### src/rtl/mult_pipe_pkg.sv
// Shared constants and level-scheduling helpers for the pipelined multiplier.
package mult_pipe_pkg;

    localparam int unsigned MP_WIDTH  = 32;
    localparam int unsigned MP_STAGES = 3;
    localparam int unsigned MP_TAG_W  = 5;

    // Adder-tree levels evaluated in stage k; earlier stages take the remainder.
    function automatic int unsigned levels_in_stage(input int unsigned k,
                                                    input int unsigned levels,
                                                    input int unsigned stages);
        return (levels / stages) + ((k < (levels % stages)) ? 1 : 0);
    endfunction

    // Number of tree levels completed once stage k has been evaluated.
    function automatic int unsigned stage_end(input int unsigned k,
                                              input int unsigned levels,
                                              input int unsigned stages);
        int unsigned acc;
        acc = 0;
        for (int unsigned j = 0; j <= k; j++) begin
            acc += levels_in_stage(j, levels, stages);
        end
        return acc;
    endfunction

    // Non-final stage whose register sits at level boundary lvl, or stages if none.
    function automatic int unsigned boundary_stage(input int unsigned lvl,
                                                   input int unsigned levels,
                                                   input int unsigned stages);
        for (int unsigned k = 0; k + 1 < stages; k++) begin
            if (stage_end(k, levels, stages) == lvl) begin
                return k;
            end
        end
        return stages;
    endfunction

    // Node width at tree level lvl: leaves are width+1, each level adds 1 + shift.
    function automatic int unsigned node_w(input int unsigned width,
                                           input int unsigned lvl);
        return width + lvl + (32'd1 << lvl);
    endfunction

endpackage

### src/rtl/mult_tree_level.sv
// One adder-tree level: sums adjacent node pairs, the odd node weighted by 2^SHIFT.
module mult_tree_level
    import mult_pipe_pkg::*;
#(
    parameter int unsigned N_IN  = 2,
    parameter int unsigned IN_W  = 9,
    parameter int unsigned SHIFT = 1
) (
    input  logic [N_IN*IN_W-1:0]                  in_i,
    output logic [(N_IN/2)*(IN_W+1+SHIFT)-1:0]    out_o
);

    localparam int unsigned N_OUT = N_IN / 2;
    localparam int unsigned OUT_W = IN_W + 1 + SHIFT;

    for (genvar j = 0; j < N_OUT; j++) begin : pair_g
        logic [IN_W-1:0] lo_w;
        logic [IN_W-1:0] hi_w;
        logic [IN_W:0]   sum_w;

        // Low SHIFT bits of the even node pass through; the rest is added to the odd node.
        always_comb begin
            lo_w  = in_i[(2*j)*IN_W +: IN_W];
            hi_w  = in_i[(2*j+1)*IN_W +: IN_W];
            sum_w = {1'b0, hi_w} + {{(SHIFT+1){1'b0}}, lo_w[IN_W-1:SHIFT]};
            out_o[j*OUT_W +: OUT_W] = {sum_w, lo_w[SHIFT-1:0]};
        end
    end

endmodule

### src/rtl/mult_pipe.sv
// Pipelined signed/unsigned multiplier with valid/ready handshake, tag sideband and flush.
module mult_pipe
    import mult_pipe_pkg::*;
#(
    parameter int unsigned WIDTH  = MP_WIDTH,
    parameter int unsigned STAGES = MP_STAGES,
    parameter int unsigned TAG_W  = MP_TAG_W
) (
    input  logic               clk,
    input  logic               reset,
    input  logic               in_valid,
    output logic               in_ready,
    input  logic [WIDTH-1:0]   in_opr1,
    input  logic [WIDTH-1:0]   in_opr2,
    input  logic               in_unsigned,
    input  logic [TAG_W-1:0]   in_tag,
    input  logic               flush,
    output logic               out_valid,
    input  logic               out_ready,
    output logic [2*WIDTH-1:0] out_result,
    output logic [TAG_W-1:0]   out_tag
);

    localparam int unsigned LEVELS = $clog2(WIDTH);
    localparam int unsigned LW     = WIDTH + 1;
    localparam int unsigned PW     = 2 * WIDTH;
    localparam int unsigned FW     = node_w(WIDTH, LEVELS);

    logic [STAGES-1:0] v_q;
    logic [STAGES-1:0] neg_q;
    logic [TAG_W-1:0]  tag_q [STAGES];
    logic [STAGES-1:0] ld;
    logic [STAGES-1:0] src_v;
    logic [STAGES-1:0] src_neg;
    logic [TAG_W-1:0]  src_tag [STAGES];
    logic              accept;
    logic              neg_in;
    logic [LW-1:0]     mag1;
    logic [LW-1:0]     mag2;
    logic [WIDTH*LW-1:0] leaves;
    logic [FW-1:0]     mag_fin;
    logic [PW-1:0]     prod_d;
    logic [PW-1:0]     prod_q;
    logic              unused_bits;

    // Backward ready chain: a stage loads when empty or when its successor can take it.
    always_comb begin
        ld = '0;
        ld[STAGES-1] = !v_q[STAGES-1] || out_ready;
        for (int unsigned i = 1; i < STAGES; i++) begin
            ld[STAGES-1-i] = !v_q[STAGES-1-i] || ld[STAGES-i];
        end
        in_ready = ld[0] && !flush && !reset;
        accept   = in_valid && in_ready;
    end

    // Operand magnitudes (WIDTH+1 bits so the most negative value is exact) and partial products.
    always_comb begin
        mag1 = {1'b0, in_opr1};
        mag2 = {1'b0, in_opr2};
        if (!in_unsigned && in_opr1[WIDTH-1]) mag1 = -{1'b1, in_opr1};
        if (!in_unsigned && in_opr2[WIDTH-1]) mag2 = -{1'b1, in_opr2};
        neg_in = !in_unsigned && (in_opr1[WIDTH-1] ^ in_opr2[WIDTH-1]);
        leaves = '0;
        for (int unsigned i = 0; i < WIDTH; i++) begin
            leaves[i*LW +: LW] = mag1 & {LW{mag2[i]}};
        end
    end

    // Per-stage sources: stage 0 takes the new operation, stage k the content of stage k-1.
    always_comb begin
        src_v      = '0;
        src_neg    = '0;
        src_v[0]   = accept;
        src_neg[0] = neg_in;
        src_tag[0] = in_tag;
        for (int unsigned i = 1; i < STAGES; i++) begin
            src_v[i]   = v_q[i-1];
            src_neg[i] = neg_q[i-1];
            src_tag[i] = tag_q[i-1];
        end
    end

    // Tree levels; a pipeline register is inserted at each non-final stage boundary.
    for (genvar l = 0; l <= LEVELS; l++) begin : nd_g
        localparam int unsigned N  = WIDTH >> l;
        localparam int unsigned IW = node_w(WIDTH, l);
        localparam int unsigned BS = boundary_stage(l, LEVELS, STAGES);
        logic [N*IW-1:0] node;

        if (l == 0) begin : src_g
            assign node = leaves;
        end else if (BS < STAGES) begin : reg_g
            logic [N*IW-1:0] node_q;
            // Capture the partially reduced tree at the end of stage BS.
            always_ff @(posedge clk) begin
                if (ld[BS] && src_v[BS]) node_q <= nd_g[l-1].lv_g.y;
            end
            assign node = node_q;
        end else begin : thru_g
            assign node = nd_g[l-1].lv_g.y;
        end

        if (l < LEVELS) begin : lv_g
            localparam int unsigned OW = node_w(WIDTH, l + 1);
            logic [(N/2)*OW-1:0] y;
            mult_tree_level #(
                .N_IN (N),
                .IN_W (IW),
                .SHIFT(32'd1 << l)
            ) u_level (
                .in_i (node),
                .out_o(y)
            );
        end
    end

    // Sign fix-up in the last stage: negate the magnitude product when operand signs differ.
    always_comb begin
        mag_fin     = nd_g[LEVELS].node;
        prod_d      = src_neg[STAGES-1] ? -mag_fin[PW-1:0] : mag_fin[PW-1:0];
        unused_bits = ^{mag_fin[FW-1:PW], mag2[WIDTH], neg_q[STAGES-1]};
    end

    // Stage registers; sideband loads only with a valid source, flush/reset drop all valids.
    always_ff @(posedge clk) begin
        for (int unsigned i = 0; i < STAGES; i++) begin
            if (ld[i]) v_q[i] <= src_v[i];
            if (ld[i] && src_v[i]) begin
                neg_q[i] <= src_neg[i];
                tag_q[i] <= src_tag[i];
            end
        end
        if (ld[STAGES-1] && src_v[STAGES-1]) prod_q <= prod_d;
        if (reset || flush) v_q <= '0;
        if (reset) begin
            prod_q           <= '0;
            tag_q[STAGES-1]  <= '0;
        end
    end

    assign out_valid  = v_q[STAGES-1];
    assign out_result = prod_q;
    assign out_tag    = tag_q[STAGES-1];

endmodule

### config.mk
export PLATFORM = asap7
export DESIGN_NAME = mult_pipe
export DESIGN_NICKNAME = d
export VERILOG_FILES = /design/src/rtl/mult_pipe_pkg.sv /design/src/rtl/mult_tree_level.sv /design/src/rtl/mult_pipe.sv
export SDC_FILE = /design/constraint.sdc
export NUM_CORES = 2
export LEC_CHECK = 0
export ABC_CLOCK_PERIOD_IN_PS = 2590
export BUFFER_PORTS_ARGS = -buffer_cell BUFx2_ASAP7_75t_R
export CORE_MARGIN = 1
export CORE_UTILIZATION = 59
export CORNER = TC
export CTS_BUF_LIST = BUFx4_ASAP7_75t_R
export DETAILED_ROUTE_END_ITERATION = 10
export GPL_TIMING_DRIVEN = 0
export MAX_ROUTING_LAYER = M5
export PLACE_DENSITY = 0.85
export SLEW_MARGIN = 10
export SYNTH_ARGS = -nofsm -noshare
export SYNTH_HDL_FRONTEND = slang
export SYNTH_SLANG_ARGS = --single-unit
### constraint.sdc
# times in ps, capacitances in fF
create_clock -name clk -period 2590 [get_ports clk]
set_clock_uncertainty 15 [all_clocks]
set_input_delay 259 -clock clk [delete_from_list [all_inputs] [get_ports clk]]
set_output_delay 259 -clock clk [all_outputs]
set_load 2 [all_outputs]
==> reports/qor.yml <==
outcome:
  status: "complete, no violations"
worst_setup_path:
  reg2regPathDepth: 27
  cp_data_arrival_time_ps: 1590
  reg2reg_to: "out_result[63]"
  slowest_stage: "FAx1"
  startpoint_type: "input port"
  cp_slowest_stage_delay_ps: 153
  end_kind: "register"
  required_ps: 2684
  r2r_slack_ps: 1653
  cp_max_fo: 10
  crit_type: "in2reg"
  regToRegStartpoint: "nd_g[4].node[16]"
flow_run:
  maxCapViolations: 0
timing:
  tns_ps: 0
  drv_slew: 0
  worst_slew_pin_slew_ps: 248
  setup_viol: 0
  hold_viol_final: 0
  max_freq_ghz: 0.668
  min_period_over_period: 0.578
  relSlewSlack: 0.224
  grt_setup_unrepaired: "false"
  period_minus_slack_ps: 1496
placement:
  io_buffer_count: 130
  dpl.hpwl_um: 51200
  placed_area_um2: 1420
  place_congestion: 0.956
final_layout:
  design_area_um2: 1440
  final_cell_mix: "AO21x1 (1006), BUFx2 (966), AND2x2 (895)"
  diodes: 0
  area_delta_synth_final_pct: 2.55
  final_common_cell: "AO21x1"
  fillerInstances: 12500
  seq_area_um2: 137
  nets: 12400
  multiInputGateArea_um2: 1170
  drive_gt1_frac: 0.527
clocking:
  cts_setup_buffers: 0
  cts.sinks: 471
  clk_latency_ps: 123
  cts-root-buf: "BUFx4"
  clockBufferDepth: 3
  htree_levels: 3
  hold_buffers: 0
  cts_buffers: 78
  cts_tree: "built"
  clkTransAtPathRegs_ps: 19
  cts_resized: 0
global_routing:
  grt_usage: 0.346
  grt_first_pass_wirelength_um: 79700
  grt_pass1_vias: 112000
  overflow: 0
  grt_max_degree: 13
worst_hold_path:
  min_path_cells: 1
  min_to: "tag_q[1][4]"
  hold_start: "tag_q[1][4]"
  hold_path_class: "reg2reg"
floorplan:
  fp.dieH_um: 50.7
  start_util: 0.592
  rows: 180
  die_w_um: 50.7
  core_um2: 2360
  io_pins: 146
  die_area_um2: 2570
routing:
  m2_length_um: 15500
  routed_via_density: 10.8
  drt_iter0_markers: 4756
  wl_m3_um: 25700
  vias: 138000
  first_pass_iters: 6
  avgRoutedWirePerCell_um: 4.74
  routed_wl_um: 60500
  ant_nets: 0
  drc_errors: 0
  m4WireLength_um: 12900
logic_synthesis:
  yosysUniqueCellTypes: 56
  async_flop_share: 0
  synth_area_leaders: "XNOR2x2 (10%), DFFHQNx1 (9.8%), XOR2x2 (7.3%), OA211x2 (7.1%), AO21x1 (6.3%)"
  ys_seq_area_frac: 0.0981
  syn_area_um2: 1400
  ys_ff_latch: 471
  syn_area_per_cell_um2: 0.116
  yosysTopAreaCellShare: 0.102
  yosysTopAreaCell: "XNOR2x2"
  syn_inst: 12000
  synthFlopType: "DFFHQNx1"
  syn_nets: 12200
  ys_warn_count: 1
power_and_ir_drop:
  power_uw: 4270
  powerDensity_nw_per_um2: 2970
  vdd_ir_drop_max_uv: 3140
  leakagePower_uw: 1.20
==> state kept, by name, summed over array words and instances (netlist names) <==
register,count
nd_g.node,387
neg_q,2
out_result,64
tag_q,15
v_q,3
==> stage by stage <==
step | instances | hold slack (ps) | setup WS (ps) | util
global route | 12800 | 42.9 | 1103 | 0.607
finish | 12800 | 41.1 | 1094 | 0.607
CTS | 12800 | 40.9 | 1149 | 0.607
floorplan | 12000 | 34.5 | 1261 | -
global placement | 12600 | 39.8 | 1034 | 0.602
detailed placement | 12600 | 40.2 | 1023 | 0.602
==> how the worst max path moves through the flow <==
stage                from                 to  slack, ps  cells after the start
3_5_place_dp   in_opr2[3]  nd_g[2].node[148]       1023                     33
3_3_place_gp   in_opr2[3]  nd_g[2].node[148]       1034                     33
5_1_grt        in_opr2[3]  nd_g[2].node[148]       1103                     33
6_report       in_opr2[3]  nd_g[2].node[148]       1094                     33
2_1_floorplan  in_opr2[2]  nd_g[2].node[110]       1261                     33
4_1_cts        in_opr2[3]  nd_g[2].node[148]       1149                     33
==> critical path: cells and delay by family <==
| kind | cells | cell delay [ps] |
|---|---|---|
| AO/OA/AOI/OAI | 13 | 410 |
| buffers and inverters | 9 | 339 |
| adder cells (fa/ha/maj) | 5 | 299 |
| AND/OR/NAND/NOR | 6 | 252 |
==> Yosys cell counts (all sizes together), types with 32 or more instances <==
master	instances
MAJ	396
XOR2	635
AND3	466
OA31	82
NOR3	60
OR4	116
OA21	774
AO21	1011
OR3	351
NOR2	496
XNOR2	913
OA22	49
OA211	850
NAND2	865
NAND3	80
AO22	104
AO221	148
AOI21	233
OR2	512
BUF	927
AND2	896
DFFHQN	471
FA	43
AO32	349
AO211	93
AOI22	104
AO31	62
AND5	32
OAI21	183
AOI211	51
INV	411
AND4	148
OAI22	40
==> logic make-up after synthesis <==
group | synth area share
xor+xnor | 0.178
compound gates | 0.353
fa+ha+maj | 0.0434
flops | 0.0981
simple gates | 0.265
buf+inv | 0.0629
==> area by class of cell <==
type	count	share of cell area
clock buffers	107	0.00761
multi-input cells	10200	0.818
plain buffers	927	0.0488
flip-flops and latches	471	0.0957
repair buffers	132	0.00678
inverters	411	0.0125
clock inverters	29	0.00134
well taps	451	0.00916
==> layer usage <==
| metal | up-vias | GRT usage | part of all wire |
|---|---|---|---|
| M1 | 44000 | - | - |
| M2 | 71600 | 0.504 | 0.26 |
| M3 | 18200 | 0.499 | 0.42 |
| M4 | 4252 | 0.162 | 0.21 |
| M5 | 0 | 0.153 | 0.11 |
| M6 | 0 | - | 0 |
| M7 | - | - | 0 |
==> power breakdown <==
part	internal (µW)	switching [µW]
Sequential	371	133
Clock	76.4	83.9
Combinational	1860	1750
Total	2300	1960
No activity file was read; power rests on OpenSTA's default activity.
